File: src/rtl/mips_pkg.sv
// Shared MIPS definitions: opcode/funct codes, the NOP word
// and the fetch FSM state encoding.
package mips_pkg;

    localparam logic [5:0] OP_SPECIAL = 6'h00;
    localparam logic [5:0] OP_J       = 6'h02;
    localparam logic [5:0] OP_JAL     = 6'h03;
    localparam logic [5:0] FN_JR      = 6'h08;
    localparam logic [5:0] FN_SYSCALL = 6'h0C;

    // sll $0,$0,0 -- the bubble word
    localparam logic [31:0] NOP_WORD  = 32'h0000_0000;

    typedef enum logic {
        FS_RUN  = 1'b0,
        FS_HALT = 1'b1
    } fetch_state_t;

endpackage

File: src/rtl/if_id_reg.sv
// IF/ID pipeline register: instruction, PC+4 and valid bit.
// Ports: clk, rst (async, active-high); hold keeps contents;
//   flush loads a bubble (wins over hold); otherwise instr_in/pc4_in
//   load with valid=1. Outputs valid, instr, pc4.
module if_id_reg
    import mips_pkg::*;
(
    input  logic        clk,
    input  logic        rst,
    input  logic        hold,
    input  logic        flush,
    input  logic [31:0] instr_in,
    input  logic [31:0] pc4_in,
    output logic        valid,
    output logic [31:0] instr,
    output logic [31:0] pc4
);

    always_ff @(posedge clk or posedge rst) begin
        if (rst) begin
            valid <= 1'b0;
            instr <= NOP_WORD;
            pc4   <= 32'h0;
        end else if (flush) begin
            valid <= 1'b0;
            instr <= NOP_WORD;
            pc4   <= 32'h0;
        end else if (!hold) begin
            valid <= 1'b1;
            instr <= instr_in;
            pc4   <= pc4_in;
        end
    end

endmodule

File: src/rtl/fetch_stage.sv
// MIPS instruction-fetch stage: PC, run/halt FSM, next-PC mux, IF/ID
// register and field slicing. Ports: clk, rst (async, active-high);
// imem_addr/imem_rdata/imem_ready to instruction memory; stall,
// redirect/redirect_pc, halt_req from ID/hazard; pc_out, id_* IF/ID
// contents and fields; halted; perf_fetch/perf_stall/perf_flush.
// Optional counters built only with FETCH_PERF_CNT_EN defined;
// otherwise the perf ports read 32'h0.
module fetch_stage
    import mips_pkg::*;
#(
    parameter logic [31:0] RESET_PC = 32'h0000_3000,
    parameter int          IMEM_AW  = 10
) (
    input  logic               clk,
    input  logic               rst,
    output logic [IMEM_AW-1:0] imem_addr,
    input  logic [31:0]        imem_rdata,
    input  logic               imem_ready,
    input  logic               stall,
    input  logic               redirect,
    input  logic [31:0]        redirect_pc,
    input  logic               halt_req,
    output logic [31:0]        pc_out,
    output logic               id_valid,
    output logic [31:0]        id_instr,
    output logic [31:0]        id_pc4,
    output logic [5:0]         id_op,
    output logic [5:0]         id_funct,
    output logic [4:0]         id_rs,
    output logic [4:0]         id_rt,
    output logic [4:0]         id_rd,
    output logic [4:0]         id_shamt,
    output logic [15:0]        id_imm16,
    output logic [25:0]        id_target,
    output logic               halted,
    output logic [31:0]        perf_fetch,
    output logic [31:0]        perf_stall,
    output logic [31:0]        perf_flush
);

    fetch_state_t state, state_nxt;
    logic [31:0]  pc, pc_nxt, pc_plus4, redir_aligned;
    logic         hold, flush, load;

    assign pc_plus4      = pc + 32'd4;
    assign redir_aligned = redirect_pc & ~32'h3;
    assign imem_addr     = pc[IMEM_AW+1:2];
    assign pc_out        = pc;
    assign halted        = (state == FS_HALT);

    always_ff @(posedge clk or posedge rst) begin
        if (rst) begin
            state <= FS_RUN;
            pc    <= RESET_PC;
        end else begin
            state <= state_nxt;
            pc    <= pc_nxt;
        end
    end

    always_comb begin
        state_nxt = state;
        pc_nxt    = pc;
        hold      = 1'b0;
        flush     = 1'b0;
        load      = 1'b0;
        case (state)
            FS_RUN: begin
                if (halt_req) begin
                    state_nxt = FS_HALT;
                    flush     = 1'b1;
                end else if (redirect) begin
                    // No delay slot: the word fetched now is dropped.
                    pc_nxt = redir_aligned;
                    flush  = 1'b1;
                end else if (stall) begin
                    hold = 1'b1;
                end else if (!imem_ready) begin
                    flush = 1'b1;
                end else begin
                    pc_nxt = pc_plus4;
                    load   = 1'b1;
                end
            end
            FS_HALT: begin
                flush = 1'b1;
            end
            default: begin
                state_nxt = FS_RUN;
            end
        endcase
    end

    if_id_reg u_if_id (
        .clk      (clk),
        .rst      (rst),
        .hold     (hold),
        .flush    (flush),
        .instr_in (imem_rdata),
        .pc4_in   (pc_plus4),
        .valid    (id_valid),
        .instr    (id_instr),
        .pc4      (id_pc4)
    );

    assign id_op     = id_instr[31:26];
    assign id_rs     = id_instr[25:21];
    assign id_rt     = id_instr[20:16];
    assign id_rd     = id_instr[15:11];
    assign id_shamt  = id_instr[10:6];
    assign id_funct  = id_instr[5:0];
    assign id_imm16  = id_instr[15:0];
    assign id_target = id_instr[25:0];

`ifdef FETCH_PERF_CNT_EN
    logic [31:0] cnt_fetch, cnt_stall, cnt_flush;
    logic        in_run;

    assign in_run = (state == FS_RUN);

    always_ff @(posedge clk or posedge rst) begin
        if (rst) begin
            cnt_fetch <= 32'h0;
            cnt_stall <= 32'h0;
            cnt_flush <= 32'h0;
        end else begin
            if (load)
                cnt_fetch <= cnt_fetch + 32'd1;
            if (in_run && stall && !redirect)
                cnt_stall <= cnt_stall + 32'd1;
            if (in_run && redirect)
                cnt_flush <= cnt_flush + 32'd1;
        end
    end

    assign perf_fetch = cnt_fetch;
    assign perf_stall = cnt_stall;
    assign perf_flush = cnt_flush;
`else
    assign perf_fetch = 32'h0;
    assign perf_stall = 32'h0;
    assign perf_flush = 32'h0;
`endif

endmodule

File: config.mk
export PLATFORM = ihp-sg13g2
export DESIGN_NAME = fetch_stage
export DESIGN_NICKNAME = d
export VERILOG_FILES = /design/src/rtl/mips_pkg.sv /design/src/rtl/if_id_reg.sv /design/src/rtl/fetch_stage.sv
export SDC_FILE = /design/constraint.sdc
export NUM_CORES = 1
export LEC_CHECK = 0
export BUFFER_PORTS_ARGS = -buffer_cell sg13g2_buf_2
export CELL_PAD_IN_SITES_DETAIL_PLACEMENT = 1
export CELL_PAD_IN_SITES_GLOBAL_PLACEMENT = 2
export CORE_MARGIN = 24
export CORE_UTILIZATION = 24
export DETAILED_ROUTE_END_ITERATION = 8
export PLACE_DENSITY_LB_ADDON = 0.1
export SYNTH_ARGS = -nofsm -noshare
export SYNTH_HDL_FRONTEND = slang
export SYNTH_SLANG_ARGS = --single-unit
File: constraint.sdc
create_clock -name clk -period 2.6 [get_ports clk]
set_clock_uncertainty 0.2 [all_clocks]
set_input_delay 0.52 -clock clk [delete_from_list [all_inputs] [get_ports clk]]
set_output_delay 0.52 -clock clk [all_outputs]
set_load 0.1 [all_outputs]
==> results.py, run 1 <==
metrics = {
    "synthesis": {
        "avgSynthCellArea_um2": 14.0,
        "yosysUniqueCellTypes": 32,
        "synth_top_area_frac": 0.454,
        "syn_area_um2": 10100,
        "ys_top_cells_by_area": "dfrbpq_1 45%, buf_1 16%, a22oi_1 4.9%",
        "yosysMostFrequentCell": "buf_1",
        "synth_common_cells": "230 x buf_1, 94 x dfrbpq_1, 55 x inv_1",
        "ys_ff_latch": 94,
        "syn_inst": 724,
        "ys.flop_type": "dfrbpq_1",
        "synth-seq-area-share": 0.454,
        "yosysTopAreaCell": "dfrbpq_1",
        "yosys_warnings": 1,
    },
    "placement": {
        "dp_hpwl_mm": 29.1,
        "io_buffers": 245,
        "gp_congestion": 0.635,
    },
    "clock_tree": {
        "clock_path_buffers": 2,
        "cts.clk_slew.worst_paths_ns": 0.03,
        "cts_hold_buf": 0,
        "cts_num_sinks": 94,
        "cts_buffers": 17,
        "cts-resized-gates": 0,
        "cts_setup_buffers": 0,
        "htreeDepth": 4,
        "cts-root-buf": "buf_8",
        "cts_tree": "done",
        "clk_latency_ns": 0.30,
    },
    "drt": {
        "route.detailed.drc": 0,
        "vias": 4935,
        "routedWlPerCell_um": 37.8,
        "totalWireLength_mm": 34.7,
        "drt_iter0_drc": 170,
        "vias_per_cell": 5.38,
        "ant_nets": 0,
        "dr.pass1.iters": 4,
    },
    "layout": {
        "drive_gt1_frac": 0.296,
        "final_util": 0.305,
        "area_delta_synth_final_pct": 23.7,
        "fin_nets": 988,
        "diodes": 0,
        "fillers": 3058,
    },
    "worst_setup_path": {
        "worst-r2r-cell-count": 5,
        "cp_max_fo": 7,
        "cp_data_arrival_time_ns": 1.87,
        "cp-end-kind": "flip-flop",
        "critPathLaunchType": "flip-flop",
        "path_class": "flip-flop to flip-flop",
        "required_ns": 2.58,
    },
    "timing": {
        "slew_headroom": 0.827,
        "fanout_violations": 1,
        "setup_viol": 0,
        "worst_pin_slew_ns": 0.434,
        "finalHoldViolations": 0,
        "fin_tns_setup_ns": 0,
        "fmax_mhz": 529,
        "fin_crit_sh": 0.727,
        "rsz0062_at_grt": "no",
        "slew_violations": 0,
        "fin_crit_ns": 1.89,
    },
    "floorplanning": {
        "rows": 53,
        "initial_utilization": 0.246,
        "dieArea_um2": 64300,
        "die_h_um": 254,
        "core_area_um2": 41200,
        "tapCellCount": 0,
        "boundaryPins": 348,
        "die_width_um": 254,
    },
    "power": {
        "total_power_mw": 3.75,
        "power_density_nw_per_um2": 299,
        "leakage_nw": 1780,
        "ir_drop_mv": 8.43,
    },
    "min_path": {
        "min_path_type": "flip-flop to flip-flop",
        "hold_depth": 2,
    },
    "run": {
        "drv_cap": 0,
    },
    "run_status": {
        "violations": "fanout limit",
        "status": "complete, but fails checks",
    },
    "global_routing": {
        "grt_pass1_vias": 5475,
        "grt_max_degree": 17,
        "grt_overflow": 0,
        "grt_pass1_wl_mm": 48.0,
        "grtUsageTotal": 0.0691,
        "antenna_found_initial": 0,
    },
}
-- through the flow --
step           setup slack, ns  hold slack, ns  instance area, um2  std cells
6_report                 0.710          0.0817               12500        918
5_1_grt                  0.491          0.0992               12500        918
3_3_place_gp             0.452          0.0766               11800        899
3_5_place_dp             0.428          0.0770               11800        899
2_1_floorplan           0.0506           0.137               10900        823
4_1_cts                  0.678          0.0859               12500        918
-- registers in the layout, summed over array words and instances (netlist names) --
register,cells
u_if_id.valid,1
halted,1
u_if_id.instr,32
pc_out,30
u_if_id.pc4,30
-- routing by layer --
metal / global-route usage / part of all wire / routed length [um]
Metal4: 0 / 0.0025 / 88
Metal5: 0 / 0 / 0
Metal3: 0.121 / 0.49 / 17100
Metal2: 0.158 / 0.50 / 17500
-- worst max-delay path, cell delays in order, from the launching register on --
cell	delay, ns
dfrbpq_1	0.25
nor2b_1	0.18
nand4_1	0.38
nor4_1	0.42
mux2_1	0.25
nand3b_1	0.09
-- cell usage in the layout (no fill, tap or decap), types with 18 or more instances in the layout --
cell / synthesis / final
nand4_1: 19 / 19
inv_1: 55 / 57
nand3_1: 18 / 18
xnor2_1: 18 / 18
nor2_1: 28 / 28
buf_1: 230 / 64
o21ai_1: 50 / 50
tielo: 1 / 100
a22oi_1: 46 / 46
nand2_1: 47 / 47
buf_2: 7 / 252
dfrbpq_1: 94 / 94
-- kinds of logic (layout without fill, tap and decap cells) --
kind of cell              Yosys count  count (layout)  synth area share
AOI/OAI and AO/OA                 125             125             0.127
xor gates and xnor gates           29              29            0.0415
buffers and inverters             296             391             0.211
DFF                                94              94             0.454
muxes                               5               5           0.00895
other                               1             100          0.000716
and+or+nand+nor                   174             174             0.157
-- where the power goes --
group / internal [mW] / switching (mW)
Combinational: 0.0466 / 0.377
Sequential: 1.94 / 0.00597
Clock: 0.924 / 0.462
Total: 2.91 / 0.845
-- area by class of cell --
cell class                      instances  area, um2  area share
Clock buffer                           17        749      0.0597
Sequential cell                        94       4600       0.367
Timing Repair Buffer                  317       2770       0.220
Clock inverter                          2       10.9    0.000868
Inverter                               55        299      0.0239
Multi-Input combinational cell        333       3390       0.270
Tie cell                              100        726      0.0579
-- final timing paths --
check / from / to / slack, ns
setup / recovery: pc_out[14] / pc_out[27] / 0.71
hold / removal: u_if_id.pc4[15] / u_if_id.pc4[15] / 0.08
hold reg to reg: u_if_id.pc4[15] / u_if_id.pc4[15] / 0.08
min in group asynchronous: rst / pc_out[14] / 0.51
max in group asynchronous: rst / u_if_id.instr[10] / 1.12
setup reg to reg: pc_out[14] / pc_out[27] / 0.71
Power figures use the tool's default switching activity.
==> inputs of run 2 (changes only) <==
Clock period 2.6 ns to 1.6 ns, I/O delays scaled along.
==> run 2 against run 1 <==
  * Largest power group unchanged
  * Sequential cell count unchanged
  * Sequential power up 63%
  * The run still ends with fanout limit unresolved
  * Worst setup slack worse by 0.62 ns
  * Die area unchanged
  * Fmax up 25%
  * Largest cell class unchanged
  * Final cell count up 8.4%
  * Hold slack worse by 0.063 ns
  * Clock-buffer cell count up 13
==> results.py, run 2 (same netlist as run 1, synthesis figures left out) <==
metrics = {
    "drt": {
        "ant_nets": 0,
        "vias_per_cell": 5.25,
        "drt_iter0_drc": 163,
        "routedLengthmetal2_mm": 18.4,
        "route.metal3.wl_mm": 17.4,
        "vias": 5228,
        "totalWireLength_mm": 35.8,
        "dr.pass1.iters": 4,
        "routedWlPerCell_um": 36.0,
        "wl_metal4_um": 67,
        "route.detailed.drc": 0,
    },
    "floorplanning": {
        "dieArea_um2": 64300,
        "tapCellCount": 0,
        "boundaryPins": 348,
        "rows": 53,
        "die_width_um": 254,
        "initial_utilization": 0.246,
        "die_h_um": 254,
        "core_area_um2": 41200,
    },
    "layout": {
        "fin_nets": 1052,
        "drive_gt1_frac": 0.334,
        "mostFrequentLayoutCell": "buf_2",
        "area_delta_synth_final_pct": 35.5,
        "diodes": 0,
        "largest_reg_flops": 32,
        "mostFrequentLayoutCells": "265 x buf_2, 100 x tielo, 79 x buf_1, 72 x dfrbpq_1, 56 x inv_1",
        "top_register": "u_if_id.instr",
        "fin_cells": 995,
    },
    "global_routing": {
        "grt_overflow": 0,
        "antenna_found_initial": 0,
        "grtUsageTotal": 0.0719,
        "grt_pass1_vias": 5875,
        "grt_pass1_wl_mm": 50.5,
        "grt_max_degree": 17,
    },
    "power": {
        "ir_drop_mv": 7.89,
        "p_seq_frac": 0.503,
        "intPower_mw": 4.87,
        "power_frac_clock": 0.379,
        "leakage_nw": 1710,
        "sw_frac_of_total": 0.226,
        "combPwrFrac": 0.119,
        "switchingPower_mw": 1.42,
        "power_density_nw_per_um2": 458,
    },
    "clock_tree": {
        "clk_latency_ns": 0.30,
        "htreeDepth": 4,
        "clock_path_buffers": 2,
        "cts_num_sinks": 94,
        "cts_tree": "done",
        "cts-root-buf": "buf_8",
        "cts_buffers": 17,
        "cts.clk_slew.worst_paths_ns": 0.03,
    },
    "placement": {
        "gp_congestion": 0.627,
        "dp_slack_ns": -0.115,
        "dp_hpwl_mm": 29.6,
        "io_buffers": 245,
        "dp_cells": 924,
    },
    "timing": {
        "worst_pin_slew_ns": 0.285,
        "whs_ns": 0.0186,
        "final.setup.worst_slack_ns": 0.0903,
        "finalHoldViolations": 0,
        "fin_crit_ns": 1.51,
        "slew_violations": 0,
        "slew_headroom": 0.886,
        "setup_viol": 0,
        "fanout_violations": 1,
        "fin_crit_sh": 0.944,
        "fmax_mhz": 662,
    },
    "worst_setup_path": {
        "cp_data_arrival_time_ns": 1.49,
        "cp_max_fo": 8,
        "critPathLaunchType": "flip-flop",
        "required_ns": 1.58,
        "cp-end-kind": "flip-flop",
        "worst-r2r-cell-count": 8,
        "path_class": "flip-flop to flip-flop",
    },
    "run_status": {
        "status": "complete, but fails checks",
        "violations": "fanout limit",
    },
    "min_path": {
        "hold_depth": 3,
        "min_path_type": "input port to flip-flop",
    },
    "run": {
        "drv_cap": 0,
    },
}
-- run 2: cell count changes in the layout (fill, tap and decap cells not counted), moves of 6 or more --
cell | before | now
dlygate4sd3_1 | 0 | 33
dfrbpq_1 | 94 | 72
dfrbpq_2 | 0 | 22
buf_1 | 64 | 79
buf_2 | 252 | 265
buf_8 | 1 | 11
buf_4 | 1 | 7
-- run 2: per-stage QoR --
step                 util  setup TNS (ns)  power [mW]  instance area, um2
CTS                 0.331               0        6.33               13600
global placement    0.298               0        3.87               12300
finish              0.334               0        6.29               13700
global route        0.334         -0.0129        6.48               13700
detailed placement  0.298          -0.822        3.87               12300
floorplan               -          -0.858        3.81               11000
-- run 2: path summary, 6_finish.rpt --
| check | from | endpoint | slack [ns] |
|---|---|---|---|
| min in group asynchronous | rst | u_if_id.instr[16] | 0.11 |
| hold reg to reg | u_if_id.pc4[11] | u_if_id.pc4[11] | 0.08 |
| max in group asynchronous | rst | u_if_id.pc4[30] | 0.70 |
| setup / recovery | halted | u_if_id.instr[18] | 0.09 |
| hold / removal | redirect_pc[6] | pc_out[6] | 0.02 |
| setup reg to reg | halted | u_if_id.instr[18] | 0.09 |
-- run 2: power by group through the flow --
stage          clock network (mW)  logic [mW]  registers [mW]
4_1_cts                      2.44       0.730            3.16
3_5_place_dp                    0       0.679            3.19
3_3_place_gp                    0       0.676            3.19
6_report                     2.38       0.747            3.16
5_1_grt                      2.54       0.780            3.16
2_1_floorplan                   0       0.582            3.23
-- run 2: final cells by class --
cell class | instances | area (um2)
clock buffers | 30 | 844
clock inverters | 2 | 10.9
fillers | 3020 | 27400
inverters | 55 | 301
multi-input cells | 333 | 3460
flip-flops and latches | 94 | 4640
tie cells | 100 | 726
repair buffers | 381 | 3760
-- run 2: worst max-delay path, cell delays in order (launching register included) --
cell      delay, ns
dfrbpq_2       0.19
nor2_1         0.14
buf_1          0.13
and3_1         0.21
buf_8          0.13
buf_8          0.07
buf_1          0.17
a22oi_1        0.11
inv_1          0.04
-- run 2: per-layer routing --
layer | GRT usage | vias up | share of wire
Metal5 | 0 | - | 0
Metal4 | 0 | 0 | 0.0019
Metal3 | 0.124 | 16 | 0.48
Metal2 | 0.168 | 2483 | 0.51
Metal1 | - | 2729 | -
-- run 2: repair_timing --
action,CTS,global route
endpoints found under the hold margin,32,1
setup endpoints to repair,1,28
setup buffers,0,6
resized for setup,1,2
hold buffers,32,1
pin swaps,0,4
==> inputs of run 3 (changes only) <==
Settings changed: CORE_MARGIN 24 to default, CORE_UTILIZATION 24 to 29, CTS_CLUSTER_DIAMETER from default to 30.
Clock period 1.6 ns to 1.8 ns, I/O delays scaled along.
==> run 3 against run 2 <==
  * The flow still finishes with violations (fanout limit)
  * Sequential share of layout area increased by 2.2 points
  * Wire length shrank 12%
  * Combinational power shrank 18%
  * Hold slack better by 0.026 ns
  * Die area fell by 23%
  * Final area down 6.3%
  * Register-to-register slack improved by 0.07 ns
  * Final cell count fell by 4.8%
  * Fmax fell by 7.7%
  * Non-clock buffer count decreased by 48
  * Via count fell by 3.2%
  * Clock power decreased by 11%
  * Critical endpoint is now pc_out[27]
==> results.py, run 3 (same netlist as run 1, synthesis figures left out) <==
metrics = {
    "worst_setup_path": {
        "path_class": "flip-flop to flip-flop",
        "r2r_slack_ns": 0.16,
        "cp-end-kind": "flip-flop",
        "critPathLaunchType": "flip-flop",
        "cp_max_fo": 8,
        "required_ns": 1.78,
        "r2r_start": "pc_out[5]",
        "worst-r2r-cell-count": 6,
        "reg2reg_to": "pc_out[27]",
        "cp_data_arrival_time_ns": 1.61,
    },
    "min_path": {
        "min_from": "redirect_pc[13]",
        "min_path_type": "input port to flip-flop",
        "hold_depth": 2,
        "min_to": "pc_out[13]",
    },
    "floorplanning": {
        "initial_utilization": 0.293,
        "core_area_um2": 34600,
        "tapCellCount": 0,
        "die_width_um": 222,
        "rows": 49,
        "dieArea_um2": 49300,
        "die_h_um": 222,
        "boundaryPins": 348,
    },
    "timing": {
        "fin_tns_setup_ns": 0,
        "setup_viol": 0,
        "fanout_violations": 1,
        "slew_headroom": 0.873,
        "finalHoldViolations": 0,
        "fin_crit_ns": 1.64,
        "slew_violations": 0,
        "rsz0062_at_grt": "no",
        "fin_crit_sh": 0.908,
        "final.setup.worst_slack_ns": 0.165,
        "fmax_mhz": 612,
        "whs_ns": 0.0441,
        "worst_pin_slew_ns": 0.318,
    },
    "power": {
        "ir_drop_mv": 5.13,
        "sw_frac_of_total": 0.225,
        "intPower_mw": 4.28,
        "switchingPower_mw": 1.25,
        "power_frac_clock": 0.382,
        "power_density_nw_per_um2": 429,
        "combPwrFrac": 0.110,
        "p_seq_frac": 0.508,
        "leakage_nw": 1350,
    },
    "drt": {
        "vias": 5061,
        "ant_nets": 0,
        "routedWlPerCell_um": 33.4,
        "route.detailed.drc": 0,
        "totalWireLength_mm": 31.6,
        "vias_per_cell": 5.34,
        "drt_iter0_drc": 248,
        "dr.pass1.iters": 4,
    },
    "clock_tree": {
        "cts_hold_buf": 0,
        "cts-root-buf": "buf_8",
        "htreeDepth": 4,
        "cts-resized-gates": 0,
        "cts_tree": "done",
        "cts_buffers": 17,
        "cts_setup_buffers": 0,
        "clock_path_buffers": 2,
        "clk_latency_ns": 0.30,
        "cts.clk_slew.worst_paths_ns": 0.03,
        "cts_num_sinks": 94,
    },
    "placement": {
        "dp_slack_ns": -0.0231,
        "dp_hpwl_mm": 26.6,
        "gp_congestion": 0.593,
        "place_area_um2": 12000,
        "dp_cells": 915,
        "io_buffers": 245,
    },
    "global_routing": {
        "metal3_usage": 0.135,
        "grt_use_metal4": 0,
        "grtUsageTotal": 0.0815,
        "grt_pass1_wl_mm": 44.7,
        "grt.busiest_layer": "Metal2",
        "grt_overflow": 0,
        "grt_max_degree": 17,
        "grt_pass1_vias": 5574,
        "antenna_found_initial": 0,
        "grtUsagemetal2": 0.197,
    },
    "layout": {
        "fin_nets": 1004,
        "largest_reg_flops": 32,
        "diodes": 0,
        "mostFrequentLayoutCells": "258 x buf_2, 100 x tielo, 81 x buf_1, 80 x dfrbpq_1, 56 x inv_1",
        "fillers": 2556,
        "top_register": "u_if_id.instr",
        "area_delta_synth_final_pct": 27.0,
        "final_area_um2": 12900,
        "drive_gt1_frac": 0.316,
        "fin_cells": 947,
        "mostFrequentLayoutCell": "buf_2",
    },
    "run_status": {
        "status": "complete, but fails checks",
        "violations": "fanout limit",
    },
    "run": {
        "drv_cap": 0,
    },
}
-- run 3: changes by cell type in the layout (fill, tap and decap cells not counted), moves of 2 or more --
cell	delta
buf_1	+2
buf_2	-7
buf_4	-4
buf_8	-6
dfrbpq_1	+8
dfrbpq_2	-8
dlygate4sd3_1	-33
nor4_1	+5
nor4_2	-5
-- run 3: worst max path at each step --
stage	from	endpoint	slack (ns)	cells after the start
global placement	redirect	pc_out[11]	0.09	7
detailed placement	halt_req	u_if_id.instr[22]	-0.02	9
floorplan	pc_out[4]	pc_out[27]	0.0001	6
global route	pc_out[5]	pc_out[27]	0.02	6
finish	pc_out[5]	pc_out[27]	0.16	6
CTS	pc_out[5]	pc_out[27]	0.14	6
-- run 3: power by group through the flow --
| stage | clock network (mW) | registers (mW) | logic, mW |
|---|---|---|---|
| final | 2.11 | 2.81 | 0.609 |
| after global routing | 2.24 | 2.81 | 0.634 |
| after CTS | 2.16 | 2.81 | 0.596 |
| after detailed placement | 0 | 2.83 | 0.596 |
| after global placement | 0 | 2.83 | 0.594 |
| after floorplan | 0 | 2.87 | 0.514 |
-- run 3: cell type report --
type / count / area (um2) / area share
tie cells: 100 / 726 / 0.0564
flip-flops and latches: 94 / 4630 / 0.360
clock buffers: 30 / 844 / 0.0655
inverters: 55 / 301 / 0.0234
clock inverters: 2 / 10.9 / 0.000846
multi-input cells: 333 / 3390 / 0.263
repair buffers: 333 / 2970 / 0.231
-- run 3: per-layer routing --
layer,routed length (um),vias to the layer above
Metal3,15000,37
Metal4,207,2
Metal1,-,2635
Metal2,16400,2387
Metal5,1,-
-- run 3: critical path, stage by stage, from the launching register on --
cell and delay, ns:
dfrbpq_1 0.26, and2_1 0.15, nand4_1 0.14, buf_1 0.17
nor4_1 0.29, mux2_1 0.22, nand3b_1 0.09
-- run 3: through the flow --
step / power, mW / util
final: 5.53 / 0.372
after global routing: 5.68 / 0.372
after CTS: 5.56 / 0.372
after detailed placement: 3.43 / 0.347
after global placement: 3.43 / 0.347
after floorplan: 3.38 / -
